<file path="src/rtl/baud_gen_frac_pkg.sv">
// baud_pkg: shared constants for the fractional baud tick generator.
//   - default widths, oversample ratio and post-reset divisor
//   - standard divisor presets for a 50 MHz system clock
//   - clog2 helper used to size the oversample phase counter
package baud_pkg;

  localparam int unsigned BAUD_DIV_W    = 16;
  localparam int unsigned BAUD_FRAC_W   = 4;
  localparam int unsigned BAUD_OVS      = 16;
  localparam int unsigned BAUD_DEF_DIV  = 326;  // 9600 baud x16 at 50 MHz, integer only
  localparam int unsigned BAUD_DEF_FRAC = 0;

  typedef struct packed {
    logic [15:0] div_int;
    logic [3:0]  div_frac;
  } baud_preset_t;

  // 50e6 / (baud * 16) = div_int + div_frac/16
  localparam baud_preset_t BAUD_9600_50M   = '{div_int: 16'd325, div_frac: 4'd8};
  localparam baud_preset_t BAUD_115200_50M = '{div_int: 16'd27,  div_frac: 4'd2};

  function automatic int unsigned clog2(input int unsigned v);
    int unsigned r;
    r = 0;
    for (int unsigned p = 1; p < v; p = p << 1) r++;
    return r;
  endfunction

endpackage

</file>
<file path="src/rtl/baud_gen_frac_if.sv">
// baud_gen_frac_if: control and tick bundle of one baud generator channel.
//   master: drives enable, sync_clr, div_load, div_int, div_frac
//   slave : drives os_tick, mid_tick, bit_tick, os_phase, cfg_err
interface baud_gen_frac_if
  import baud_pkg::*;
#(
  parameter int unsigned DIV_W  = BAUD_DIV_W,
  parameter int unsigned FRAC_W = BAUD_FRAC_W,
  parameter int unsigned OVS    = BAUD_OVS
);
  localparam int unsigned PH_W = clog2(OVS);

  logic              enable;
  logic              sync_clr;
  logic              div_load;
  logic [DIV_W-1:0]  div_int;
  logic [FRAC_W-1:0] div_frac;
  logic              os_tick;
  logic              mid_tick;
  logic              bit_tick;
  logic [PH_W-1:0]   os_phase;
  logic              cfg_err;

  modport master (
    output enable, sync_clr, div_load, div_int, div_frac,
    input  os_tick, mid_tick, bit_tick, os_phase, cfg_err
  );

  modport slave (
    input  enable, sync_clr, div_load, div_int, div_frac,
    output os_tick, mid_tick, bit_tick, os_phase, cfg_err
  );

endinterface

</file>
<file path="src/rtl/baud_gen_frac_accum.sv">
// frac_accum: fractional phase accumulator of the baud generator.
//   clk, reset_n : clock, async active-low reset
//   clr_i        : clear accumulator (priority over advance)
//   adv_i        : add frac_i at a period boundary
//   frac_i       : active fractional divisor
//   carry_o      : carry-out of acc + frac_i; lengthens the current period by one
module frac_accum #(
  parameter int unsigned FRAC_W = 4
) (
  input  logic              clk,
  input  logic              reset_n,
  input  logic              clr_i,
  input  logic              adv_i,
  input  logic [FRAC_W-1:0] frac_i,
  output logic              carry_o
);
  logic [FRAC_W-1:0] acc_q, acc_d;
  logic [FRAC_W:0]   sum;

  always_comb begin
    sum     = {1'b0, acc_q} + {1'b0, frac_i};
    carry_o = sum[FRAC_W];
    acc_d   = acc_q;
    if (clr_i)      acc_d = '0;
    else if (adv_i) acc_d = sum[FRAC_W-1:0];
  end

  always_ff @(posedge clk or negedge reset_n) begin
    if (!reset_n) acc_q <= '0;
    else          acc_q <= acc_d;
  end

endmodule

</file>
<file path="src/rtl/baud_gen_frac.sv">
// baud_gen_frac: fractional-divisor oversample / mid-bit / bit tick generator.
//   clk      : system clock
//   reset_n  : asynchronous active-low reset
//   bus      : slave side of baud_gen_frac_if
//              in : enable, sync_clr, div_load, div_int, div_frac
//              out: os_tick, mid_tick, bit_tick (registered one-cycle pulses),
//                   os_phase (os_ticks since bit boundary), cfg_err (sticky)
// Period length is div_int + carry, where carry comes from the fractional
// accumulator, giving an average period of div_int + div_frac/2^FRAC_W.
module baud_gen_frac
  import baud_pkg::*;
#(
  parameter int unsigned DIV_W    = BAUD_DIV_W,
  parameter int unsigned FRAC_W   = BAUD_FRAC_W,
  parameter int unsigned OVS      = BAUD_OVS,
  parameter int unsigned DEF_DIV  = BAUD_DEF_DIV,
  parameter int unsigned DEF_FRAC = BAUD_DEF_FRAC
) (
  input logic            clk,
  input logic            reset_n,
  baud_gen_frac_if.slave bus
);
  localparam int unsigned PH_W  = clog2(OVS);
  localparam int unsigned CNT_W = DIV_W + 1;

  logic [DIV_W-1:0]  div_int_q, div_int_d, shd_int_q, shd_int_d;
  logic [FRAC_W-1:0] div_frac_q, div_frac_d, shd_frac_q, shd_frac_d;
  logic              pend_q, pend_d;
  logic [CNT_W-1:0]  cnt_q, cnt_d;
  logic [PH_W-1:0]   phase_q, phase_d;
  logic              os_q, os_d, mid_q, mid_d, bit_q, bit_d;
  logic              err_q, err_d;

  logic              carry;
  logic              ld_bad;
  logic [DIV_W-1:0]  ld_int;
  logic [CNT_W-1:0]  end_val;
  logic              period_end;
  logic              load_now;
  logic              acc_clr;

  frac_accum #(.FRAC_W(FRAC_W)) u_accum (
    .clk     (clk),
    .reset_n (reset_n),
    .clr_i   (acc_clr),
    .adv_i   (period_end),
    .frac_i  (div_frac_q),
    .carry_o (carry)
  );

  always_comb begin
    ld_bad     = bus.div_int < DIV_W'(2);
    ld_int     = ld_bad ? DIV_W'(2) : bus.div_int;
    end_val    = {1'b0, div_int_q} + CNT_W'(carry) - CNT_W'(1);
    // sync_clr wins over a coincident period end, suppressing that tick
    period_end = bus.enable && !bus.sync_clr && (cnt_q >= end_val);
    // A load takes effect at once when disabled or clearing; a load landing
    // on a boundary is applied there directly instead of waiting a period.
    load_now   = bus.div_load && (!bus.enable || bus.sync_clr || period_end);
    acc_clr    = bus.sync_clr || (bus.div_load && !bus.enable);
  end

  always_comb begin
    div_int_d  = div_int_q;
    div_frac_d = div_frac_q;
    shd_int_d  = shd_int_q;
    shd_frac_d = shd_frac_q;
    pend_d     = pend_q;
    err_d      = err_q || (bus.div_load && ld_bad);

    if (bus.div_load) begin
      shd_int_d  = ld_int;
      shd_frac_d = bus.div_frac;
    end

    if (load_now) begin
      div_int_d  = ld_int;
      div_frac_d = bus.div_frac;
      pend_d     = 1'b0;
    end else if (bus.div_load) begin
      pend_d = 1'b1;
    end else if (period_end && pend_q) begin
      div_int_d  = shd_int_q;
      div_frac_d = shd_frac_q;
      pend_d     = 1'b0;
    end
  end

  always_comb begin
    cnt_d   = cnt_q;
    phase_d = phase_q;
    os_d    = 1'b0;
    mid_d   = 1'b0;
    bit_d   = 1'b0;

    if (bus.sync_clr) begin
      cnt_d   = '0;
      phase_d = '0;
    end else if (bus.div_load && !bus.enable) begin
      cnt_d = '0;
    end else if (bus.enable) begin
      if (period_end) begin
        cnt_d   = '0;
        os_d    = 1'b1;
        mid_d   = (phase_q == PH_W'(OVS/2 - 1));
        bit_d   = (phase_q == PH_W'(OVS - 1));
        phase_d = phase_q + PH_W'(1);
      end else begin
        cnt_d = cnt_q + CNT_W'(1);
      end
    end
  end

  always_ff @(posedge clk or negedge reset_n) begin
    if (!reset_n) begin
      div_int_q  <= DIV_W'(DEF_DIV);
      div_frac_q <= FRAC_W'(DEF_FRAC);
      shd_int_q  <= DIV_W'(DEF_DIV);
      shd_frac_q <= FRAC_W'(DEF_FRAC);
      pend_q     <= 1'b0;
      cnt_q      <= '0;
      phase_q    <= '0;
      os_q       <= 1'b0;
      mid_q      <= 1'b0;
      bit_q      <= 1'b0;
      err_q      <= 1'b0;
    end else begin
      div_int_q  <= div_int_d;
      div_frac_q <= div_frac_d;
      shd_int_q  <= shd_int_d;
      shd_frac_q <= shd_frac_d;
      pend_q     <= pend_d;
      cnt_q      <= cnt_d;
      phase_q    <= phase_d;
      os_q       <= os_d;
      mid_q      <= mid_d;
      bit_q      <= bit_d;
      err_q      <= err_d;
    end
  end

  assign bus.os_tick  = os_q;
  assign bus.mid_tick = mid_q;
  assign bus.bit_tick = bit_q;
  assign bus.os_phase = phase_q;
  assign bus.cfg_err  = err_q;

endmodule

</file>
<file path="src/flat_wrapper.sv">
// flat-port wrapper written by rule: the top's interface ports become plain ports
module baud_gen_frac_flat import baud_pkg::*;
#(
  parameter int unsigned DIV_W    = BAUD_DIV_W,
  parameter int unsigned FRAC_W   = BAUD_FRAC_W,
  parameter int unsigned OVS      = BAUD_OVS,
  parameter int unsigned DEF_DIV  = BAUD_DEF_DIV,
  parameter int unsigned DEF_FRAC = BAUD_DEF_FRAC
)
  (clk, reset_n, bus_enable, bus_sync_clr, bus_div_load, bus_div_int, bus_div_frac, bus_os_tick, bus_mid_tick, bus_bit_tick, bus_os_phase, bus_cfg_err);
  baud_gen_frac_if #(.DIV_W(DIV_W), .FRAC_W(FRAC_W), .OVS(OVS)) bus_i ();
  input logic clk;
  input logic reset_n;
  input wire logic [$bits(bus_i.enable)-1:0] bus_enable;
  input wire logic [$bits(bus_i.sync_clr)-1:0] bus_sync_clr;
  input wire logic [$bits(bus_i.div_load)-1:0] bus_div_load;
  input wire logic [$bits(bus_i.div_int)-1:0] bus_div_int;
  input wire logic [$bits(bus_i.div_frac)-1:0] bus_div_frac;
  output wire logic [$bits(bus_i.os_tick)-1:0] bus_os_tick;
  output wire logic [$bits(bus_i.mid_tick)-1:0] bus_mid_tick;
  output wire logic [$bits(bus_i.bit_tick)-1:0] bus_bit_tick;
  output wire logic [$bits(bus_i.os_phase)-1:0] bus_os_phase;
  output wire logic [$bits(bus_i.cfg_err)-1:0] bus_cfg_err;
  assign bus_i.enable = bus_enable;
  assign bus_i.sync_clr = bus_sync_clr;
  assign bus_i.div_load = bus_div_load;
  assign bus_i.div_int = bus_div_int;
  assign bus_i.div_frac = bus_div_frac;
  assign bus_os_tick = bus_i.os_tick;
  assign bus_mid_tick = bus_i.mid_tick;
  assign bus_bit_tick = bus_i.bit_tick;
  assign bus_os_phase = bus_i.os_phase;
  assign bus_cfg_err = bus_i.cfg_err;
  baud_gen_frac #(.DIV_W(DIV_W), .FRAC_W(FRAC_W), .OVS(OVS), .DEF_DIV(DEF_DIV), .DEF_FRAC(DEF_FRAC)) u_core (.clk(clk), .reset_n(reset_n), .bus(bus_i));
endmodule
</file>
<file path="config.mk">
export PLATFORM = ihp-sg13g2
export DESIGN_NAME = baud_gen_frac_flat
export DESIGN_NICKNAME = d
export VERILOG_FILES = /design/src/rtl/baud_gen_frac_pkg.sv /design/src/rtl/baud_gen_frac_if.sv /design/src/rtl/baud_gen_frac_accum.sv /design/src/rtl/baud_gen_frac.sv /design/src/flat_wrapper.sv
export SDC_FILE = /design/constraint.sdc
export NUM_CORES = 1
export LEC_CHECK = 0
export ABC_AREA = 1
export BUFFER_PORTS_ARGS = -buffer_cell sg13g2_buf_2
export CAP_MARGIN = 0
export CORE_MARGIN = 20
export CORE_UTILIZATION = 60
export DETAILED_ROUTE_END_ITERATION = 6
export GPL_TIMING_DRIVEN = 0
export PLACE_DENSITY_LB_ADDON = 0.25
export RECOVER_POWER = 50
export SLEW_MARGIN = 0
export SYNTH_ARGS = -nofsm -noshare
export SYNTH_HDL_FRONTEND = slang
export SYNTH_SLANG_ARGS = --single-unit
export TNS_END_PERCENT = 100
</file>
<file path="constraint.sdc">
create_clock -name clk -period 3.3 [get_ports clk]
set_input_delay 0 -clock clk [delete_from_list [all_inputs] [get_ports clk]]
set_output_delay 0 -clock clk [all_outputs]
set_load 0.1 [all_outputs]
</file>
==> run summary, run 1 <==
Status: finished, violations left
Failing checks: max-fanout violations
Initial core utilization: 61.8%
Clk slew on worst S/H paths: 30 ps
Die W: 149 um
Worst Tran Pin Value: 258 ps
Root buf cell: buf_4
Worst path bufs/invs: 6
GRT overflow: 0
Largest net degree at the start of global routing: 17
Most Frequent Cell on Critical Path: nand2_2
CTS Buf Count: 17
Global-route wire length before repair: 22.0 mm
Maximum vdd drop: 2.67 mV
Critical Path Source Type: flip-flop
Routed WL per cell: 22.6 um
Syn avg cell area: 14.7 um^2
Post-layout net count: 618
Critical path arrival: 3310 ps
Hold WC Path Type: in2reg
#FFs+latches synth: 70
TritonCTS clock tree: built
Worst-case clock buffer depth: 2
I/O pins: 33
Num tapcells: 0
Critical path class: reg2reg
TNS Setup: 0 ps
Cell row count: 28
GRT Overall Usage: 8.83%
Critical-path maximum fanout: 8
Max-fanout violation count: 1
Crit-path slowest cell: dfrbpq_1
Final setup violation count: 0
Post-route minimum period: 3100 ps
Post-Route Skew: 9.43 ps
Critical Path End Type: flip-flop
Die Ht: 149 um
Dominant cell type by area after synthesis: dfrbpq_1
Final std cells w/o fill: 601
Main synth FF type: dfrbpq_1
Worst slew margin: 89.7%
TritonRoute pass-1 iters: 4
Yosys top cell area share: 48.4%
Largest cells by area after synthesis: dfrbpq_1 48%, nand2_1 13%, nand3_1 6.5%
Mapped cell area: 7090 um^2
Core Box Area: 11500 um^2
Synth cell types: 29
P&R area growth vs syn: 19.5%
Initial antenna violation count: 0
Top-count cell post-synth: nand2_1
Post-detail-place hpwl: 9.97 mm
Routability Congestion: 0.519
Routed wire length: 13.6 mm
Port bufs: 31
H-tree levels: 4
Via/cell ratio: 6.08
Fin crit share: 93.9%
Ys Warns: 1
Leakage Power: 248 nW
CP max stage delay: 210 ps
Seq/Total Area, Yosys: 48.4%
Syn nets: 508
P per Cell Area: 248 nW/um^2
Die Area: 22100 um^2
MaxCap Viol Count: 0
FMAX: 323 MHz
Design Power: 2.10 mW
Placed cells: 542
Pins Over Slew Limit: 0
Critical Path RT: 3510 ps
# clock sinks: 70
Crit path max-delay family: simple AND/OR/NAND/NOR gates
Vias: 3655
Worst skew pair latency: 330 ps
Iter 0 DRT Violations: 224
Hold violation count in the final report: 0
Final ANT Viol Nets: 0
Vias in the first global route: 3596
Synth Instances: 483
Ant. Diodes: 0
DRC Markers: 0
Fraction of layout cells with a size suffix above 1: 15.5%
Commonest cells in the netlist: 124 x nand2_1, 70 x dfrbpq_1, 51 x nand3_1, 48 x inv_1, 48 x nor2_1
Util after Layout: 73.8%
==> state kept, by name, indices dropped and copies added, names as in the netlist <==
register              cells
u_core.u_accum.acc_q      4
u_core.div_int_q         16
u_core.shd_int_q         16
u_core.bus.bit_tick       1
u_core.pend_q             1
u_core.bus.os_tick        1
u_core.bus.cfg_err        1
u_core.cnt_q             17
u_core.shd_frac_q         4
u_core.div_frac_q         4
u_core.bus.os_phase       4
u_core.bus.mid_tick       1
==> worst register-to-register path, delay by kind of cell (launching register included) <==
family,cells,stage delay (ps)
AND/OR/NAND/NOR,19,1790
flip-flops,1,210
AO/OA/AOI/OAI,2,270
XOR/XNOR,1,110
buffers and inverters,6,600
==> layout make-up <==
type                            instances  area (um^2)
Sequential cell                        70         3430
Multi-Input combinational cell        343         3120
Fill cell                             504         3010
Timing Repair Buffer                   91          931
Clock buffer                           17          392
Inverter                               50          279
Buffer                                 20          265
Clock inverter                         10         54.4
==> per-layer routing <==
metal,share of wire [%],routed length [um],track usage [%]
Metal5,0,0,0
Metal4,6.3,849,0.255
Metal2,54,7330,24.1
Metal3,40,5380,12.5
==> per-stage QoR <==
stage	worst slack (ps)	cell area (um^2)	hold WS (ps)
2_1_floorplan	782	7090	58.7
3_3_place_gp	461	7370	155
3_5_place_dp	-21.4	7580	161
4_1_cts	2.69	8390	74.7
5_1_grt	-26.7	8470	109
6_report	202	8470	90.9
==> where the power goes <==
part	internal, mW	total, mW	switching (mW)
Combinational	0.108	0.232	0.124
Sequential	1.22	1.25	0.0341
Clock	0.374	0.612	0.238
Total	1.70	2.10	0.396
==> path summary, 6_finish.rpt <==
check | from | end | slack (ps) | cells after the start
setup / recovery | u_core.div_frac_q[1] | u_core.div_int_q[4] | 200 | 28
hold / removal | bus_div_load | u_core.cnt_q[0] | 90 | 4
setup reg to reg | u_core.div_frac_q[1] | u_core.div_int_q[4] | 200 | 28
hold reg to reg | u_core.shd_frac_q[2] | u_core.shd_frac_q[2] | 290 | 2
max in group asynchronous | reset_n | u_core.div_int_q[12] | 2580 | 5
min in group asynchronous | reset_n | u_core.u_accum.acc_q[3] | 140 | 3
==> placed cells by master, fill, tap and decap left out <==
master,instances
or2_1,2
nor2_2,3
nor3_1,15
a22oi_1,2
a21oi_1,23
o21ai_1,9
nand2_2,8
buf_8,21
nand2b_2,1
dfrbpq_1,70
nor4_1,3
buf_2,40
dlygate4sd3_1,22
mux2_1,13
nor3_2,11
nand4_1,5
nand2b_1,7
nor2b_1,4
inv_2,1
buf_1,39
nor2b_2,1
inv_4,1
nand3b_1,1
xor2_1,2
inv_1,58
nand3_1,51
xnor2_1,11
nor2_1,48
buf_4,6
nand2_1,123
==> cells by family (layout without fill, tap and decap cells) <==
family | count (synthesis) | count (layout) | synth area share, %
and+or+nand+nor | 283 | 283 | 33.6
DFF | 70 | 70 | 48.4
buffers and inverters | 70 | 188 | 7.68
AOI/OAI and AO/OA | 34 | 34 | 4.40
xor gates and xnor gates | 13 | 13 | 2.66
muxes | 13 | 13 | 3.33
==> timing repair <==
action / CTS / global route
gates resized for setup: 0 / 7
setup buffers: 1 / 9
pin swaps: 0 / 7
setup endpoints to repair: 10 / 31
endpoints found under the hold margin: 45 / 0
hold buffers: 22 / 0
No activity file was read; power rests on OpenSTA's default activity.
==> run 2: changes to the inputs <==
Settings changed: CORE_UTILIZATION 60 to 61, CTS_BUF_LIST set to sg13g2_buf_4 sg13g2_buf_8.
Clock period 3.3 ns to 3.16 ns, I/O delays scaled along.
==> run summary, run 2 (synthesized netlist as in run 1, its figures left out) <==
Status: finished, violations left
Failing checks: max-fanout violations
Routability Congestion: 0.487
Post-layout net count: 619
Worst skew pair latency: 340 ps
I/O pins: 33
Placed cells: 542
Hold violation count in the final report: 0
Post-Route Skew: 6.32 ps
Die Ht: 148 um
Worst hold slack: 40.2 ps
Cell row count: 27
Max FFs per register: 17
Commonest non-fill, non-tap cells in the layout: 122 x nand2_1, 67 x dfrbpq_1, 58 x inv_1, 51 x nand3_1, 48 x nor2_1
Placed instance area: 7580 um^2
Iter 0 DRT Violations: 317
H-tree levels: 4
P per Cell Area: 258 nW/um^2
MaxCap Viol Count: 0
TNS Setup: 0 ps
RR Startpoint: u_core.u_accum.acc_q[1]
Die W: 148 um
Ant. Diodes: 0
Port bufs: 31
TritonRoute pass-1 iters: 4
Critical path arrival: 3240 ps
Routed WL per cell: 24.1 um
TritonCTS clock tree: built
Util after Layout: 77.7%
Worst slew margin: 89.5%
Pre-CTS setup slack: -213 ps
R2r setup slk: 140 ps
Worst r2r dst: u_core.div_int_q[12]
Pins Over Slew Limit: 0
Post-detail-place hpwl: 9.87 mm
Fraction of layout cells with a size suffix above 1: 16.9%
Fin crit share: 95.7%
DRC Markers: 0
Reg area: 3430 um^2
Fillers: 454
Most flops, register: u_core.cnt_q
Via/cell ratio: 6.18
Die Area: 21800 um^2
Global-route wire length before repair: 22.9 mm
R2R depth: 30
CP max stage delay: 190 ps
CTS Buf Count: 17
Routed wire length: 14.5 mm
Initial antenna violation count: 0
Clk slew on worst S/H paths: 30 ps
GRT Overall Usage: 9.30%
Num tapcells: 0
Maximum vdd drop: 2.28 mV
Most Frequent Cell on Critical Path: nand2_2
Post-route minimum period: 3020 ps
Max-fanout violation count: 1
# clock sinks: 70
Worst-case clock buffer depth: 2
Top Registers: u_core.cnt_q (17), u_core.div_int_q (16), u_core.shd_int_q (16)
Final ANT Viol Nets: 0
Leakage Power: 214 nW
Critical path class: reg2reg
Critical Path RT: 3370 ps
CP Launch Point: u_core.u_accum.acc_q[1]
Root buf cell: buf_4
FMAX: 331 MHz
Worst Tran Pin Value: 264 ps
Hold WC Path Type: in2async
Critical Path Source Type: flip-flop
P&R area growth vs syn: 20.2%
Final setup violation count: 0
Final std cells w/o fill: 602
Critical Path End Type: flip-flop
Vias: 3722
GRT overflow: 0
Initial core utilization: 64.6%
Largest net degree at the start of global routing: 17
Final Worst Setup Slack: 136 ps
Core Box Area: 11000 um^2
Vias in the first global route: 3494
Final instance area: 8530 um^2
Multi-input combinational cell area: 3140 um^2
Design Power: 2.20 mW
Critical-path maximum fanout: 8
Commonest non-fill, non-tap cell in the layout: nand2_1
Crit-path slowest cell: dfrbpq_2
[run 2: cell count changes in the layout (fill, tap and decap cells not counted), sizes merged]
| cell | previous run | this run |
|---|---|---|
| buf | 106 | 107 |
[run 2: layout make-up]
class | instances | area share (%)
Clock buffer | 17 | 4.60
Multi-Input combinational cell | 343 | 36.9
Clock inverter | 10 | 0.638
Inverter | 50 | 3.28
Timing Repair Buffer | 92 | 11.2
Buffer | 20 | 3.13
Sequential cell | 70 | 40.3
[run 2: power by group]
| group | internal [mW] | switching (mW) |
|---|---|---|
| clock network | 0.391 | 0.252 |
| logic | 0.114 | 0.136 |
| registers | 1.28 | 0.0354 |
[run 2: worst max-delay path by stage]
stage                                      end  cells past startpoint  slack (ps)
after floorplan           u_core.div_int_q[11]                     28         640
after global placement    u_core.div_int_q[10]                     28         340
after detailed placement  u_core.div_int_q[12]                     30        -210
after CTS                 u_core.div_int_q[12]                     30          30
after global routing      u_core.div_int_q[12]                     27         -60
final                     u_core.div_int_q[12]                     30         140
[run 2: worst max-delay path: cells and delay by family, from the launching register on]
kind                      cells  cell delay, ps
and+or+nand+nor              21            1840
buffers and inverters         6             580
DFF                           1             190
AOI/OAI and AO/OA             2             180
xor gates and xnor gates      1             110
[run 2: repair_timing]
action,4_1_cts,5_1_grt
endpoints found under the setup margin,24,36
pin swaps,2,8
gates resized for setup,4,15
hold endpoints to repair,43,0
hold buffers,22,0
setup buffers,2,9
[run 2: routing by layer]
metal / up-vias / wire length (um) / global-route usage [%]
Metal1: 1837 / - / -
Metal2: 1684 / 7630 / 25.5
Metal3: 197 / 5730 / 13.1
Metal4: 4 / 1110 / 0.150
Metal5: - / 22 / 0
==> run 3: changes to the inputs <==
Settings changed: PLACE_DENSITY set to 0.84, PLACE_DENSITY_LB_ADDON 0.25 to unset.
==> run summary, run 3 (synthesized netlist as in run 1, its figures left out) <==
Status: finished, violations left
Failing checks: max-fanout violations
Reg area: 3430 um^2
I/O pins: 33
Critical Path End Type: flip-flop
Post-layout net count: 624
R2r setup slk: 200 ps
Routed wire length: 13.8 mm
Hold WC Path Type: in2reg
Util after Layout: 78.2%
Port bufs: 31
Hold violation count in the final report: 0
Multi-input combinational cell area: 3140 um^2
Worst Tran Pin Value: 432 ps
Cell row count: 27
Core Box Area: 11000 um^2
DRC Markers: 0
Die Area: 21800 um^2
# clock sinks: 70
Worst skew pair latency: 330 ps
Commonest non-fill, non-tap cells in the layout: 118 x nand2_1, 67 x dfrbpq_1, 58 x inv_1, 51 x nand3_1, 50 x buf_1
Metal2 wire length: 7.14 mm
Final std cells w/o fill: 607
TritonRoute pass-1 iters: 4
Critical-path maximum fanout: 8
Critical Path Source Type: flip-flop
Metal3 wire len: 5.62 mm
Via/cell ratio: 5.98
TNS Setup: 0 ps
Num tapcells: 0
Top Registers: u_core.cnt_q (17), u_core.div_int_q (16), u_core.shd_int_q (16)
Critical path class: reg2reg
Iter 0 DRT Violations: 204
P&R area growth vs syn: 21.1%
Post-route minimum period: 2960 ps
Critical Path RT: 3370 ps
Root buf cell: buf_4
Die W: 148 um
RR Startpoint: u_core.div_frac_q[1]
Max-fanout violation count: 1
Commonest non-fill, non-tap cell in the layout: nand2_1
TritonCTS clock tree: built
CP max stage delay: 200 ps
Post-Route Skew: 4.07 ps
Worst path bufs/invs: 5
Leakage Power: 220 nW
Initial core utilization: 64.6%
CP Launch Point: u_core.div_frac_q[1]
Routed WL per cell: 22.7 um
DR top layer: Metal5
MaxCap Viol Count: 0
Critical path arrival: 3170 ps
Pins Over Slew Limit: 0
GRT overflow: 0
CTS Buf Count: 17
Clk slew on worst S/H paths: 30 ps
Ant. Diodes: 0
Global-route wire length before repair: 22.1 mm
P per Cell Area: 256 nW/um^2
Hold wc startpoint: bus_div_load
Worst-case clock buffer depth: 2
Crit path max-delay family: simple AND/OR/NAND/NOR gates
Crit-path slowest cell: dfrbpq_2
Metal4 wire len: 1.03 mm
Routability Congestion: 0.510
Maximum vdd drop: 2.76 mV
Worst slew margin: 82.8%
Placed instance area: 7580 um^2
Final instance area: 8590 um^2
Final setup violation count: 0
Fillers: 413
GRT Overall Usage: 8.99%
Initial antenna violation count: 0
Most flops, register: u_core.cnt_q
FMAX: 338 MHz
Design Power: 2.20 mW
Die Ht: 148 um
Vias: 3629
Vias in the first global route: 3597
Fin crit share: 93.7%
Max FFs per register: 17
Largest net degree at the start of global routing: 17
Placed cells: 542
Post-detail-place hpwl: 9.88 mm
H-tree levels: 4
Fraction of layout cells with a size suffix above 1: 15.8%
Final ANT Viol Nets: 0
[run 3: changes by cell type in the layout (fill, tap and decap cells not counted), sizes merged]
cell | previous run | this run
buf | 107 | 111
dlygate4sd3 | 22 | 23
[run 3: area by class of cell]
| type | count | share of cell area [%] |
|---|---|---|
| clock buffer | 17 | 4.56 |
| timing repair buffer | 97 | 11.8 |
| multi-input combinational | 343 | 36.6 |
| sequential | 70 | 40.0 |
| buffer | 20 | 3.11 |
| inverter | 50 | 3.25 |
| clock inverter | 10 | 0.634 |
[run 3: routing by layer]
| layer | GRT usage (%) | vias up |
|---|---|---|
| Metal1 | - | 1852 |
| Metal2 | 23.9 | 1648 |
| Metal3 | 13.2 | 127 |
| Metal4 | 0.257 | 2 |
| Metal5 | 0 | - |
[run 3: final timing paths]
path                                        endpoint  cells after the start
worst max-delay path             u_core.div_int_q[8]                     26
worst min-delay path            u_core.shd_int_q[15]                      3
worst max register to register   u_core.div_int_q[8]                     26
worst min register to register  u_core.shd_int_q[15]                      2
max in group asynchronous        u_core.bus.bit_tick                      5
min in group asynchronous        u_core.shd_int_q[6]                      3
[run 3: what timing repair did]
item,4_1_cts,5_1_grt
hold endpoints to repair,46,0
setup buffers,2,13
endpoints found under the setup margin,14,32
hold buffers,23,0
pin swaps,1,17
gates resized for setup,2,23
[run 3: where the power goes]
group	internal [mW]	switching, mW
Clock	0.390	0.249
Sequential	1.28	0.0356
Combinational	0.118	0.133
Total	1.78	0.418
[run 3: metrics by stage]
| stage | hold WS (ps) | worst slack [ps] |
|---|---|---|
| finish | 85.2 | 198 |
| global route | 83.8 | -35.5 |
| CTS | 63.3 | 1.73 |
| detailed placement | 157 | -208 |
| global placement | 153 | 343 |
| floorplan | 58.7 | 642 |
[run 3: worst min-delay path, delay by kind of cell]
family / cells / cell delay, ps
buf+inv: 2 / 300
compound gates: 1 / 80
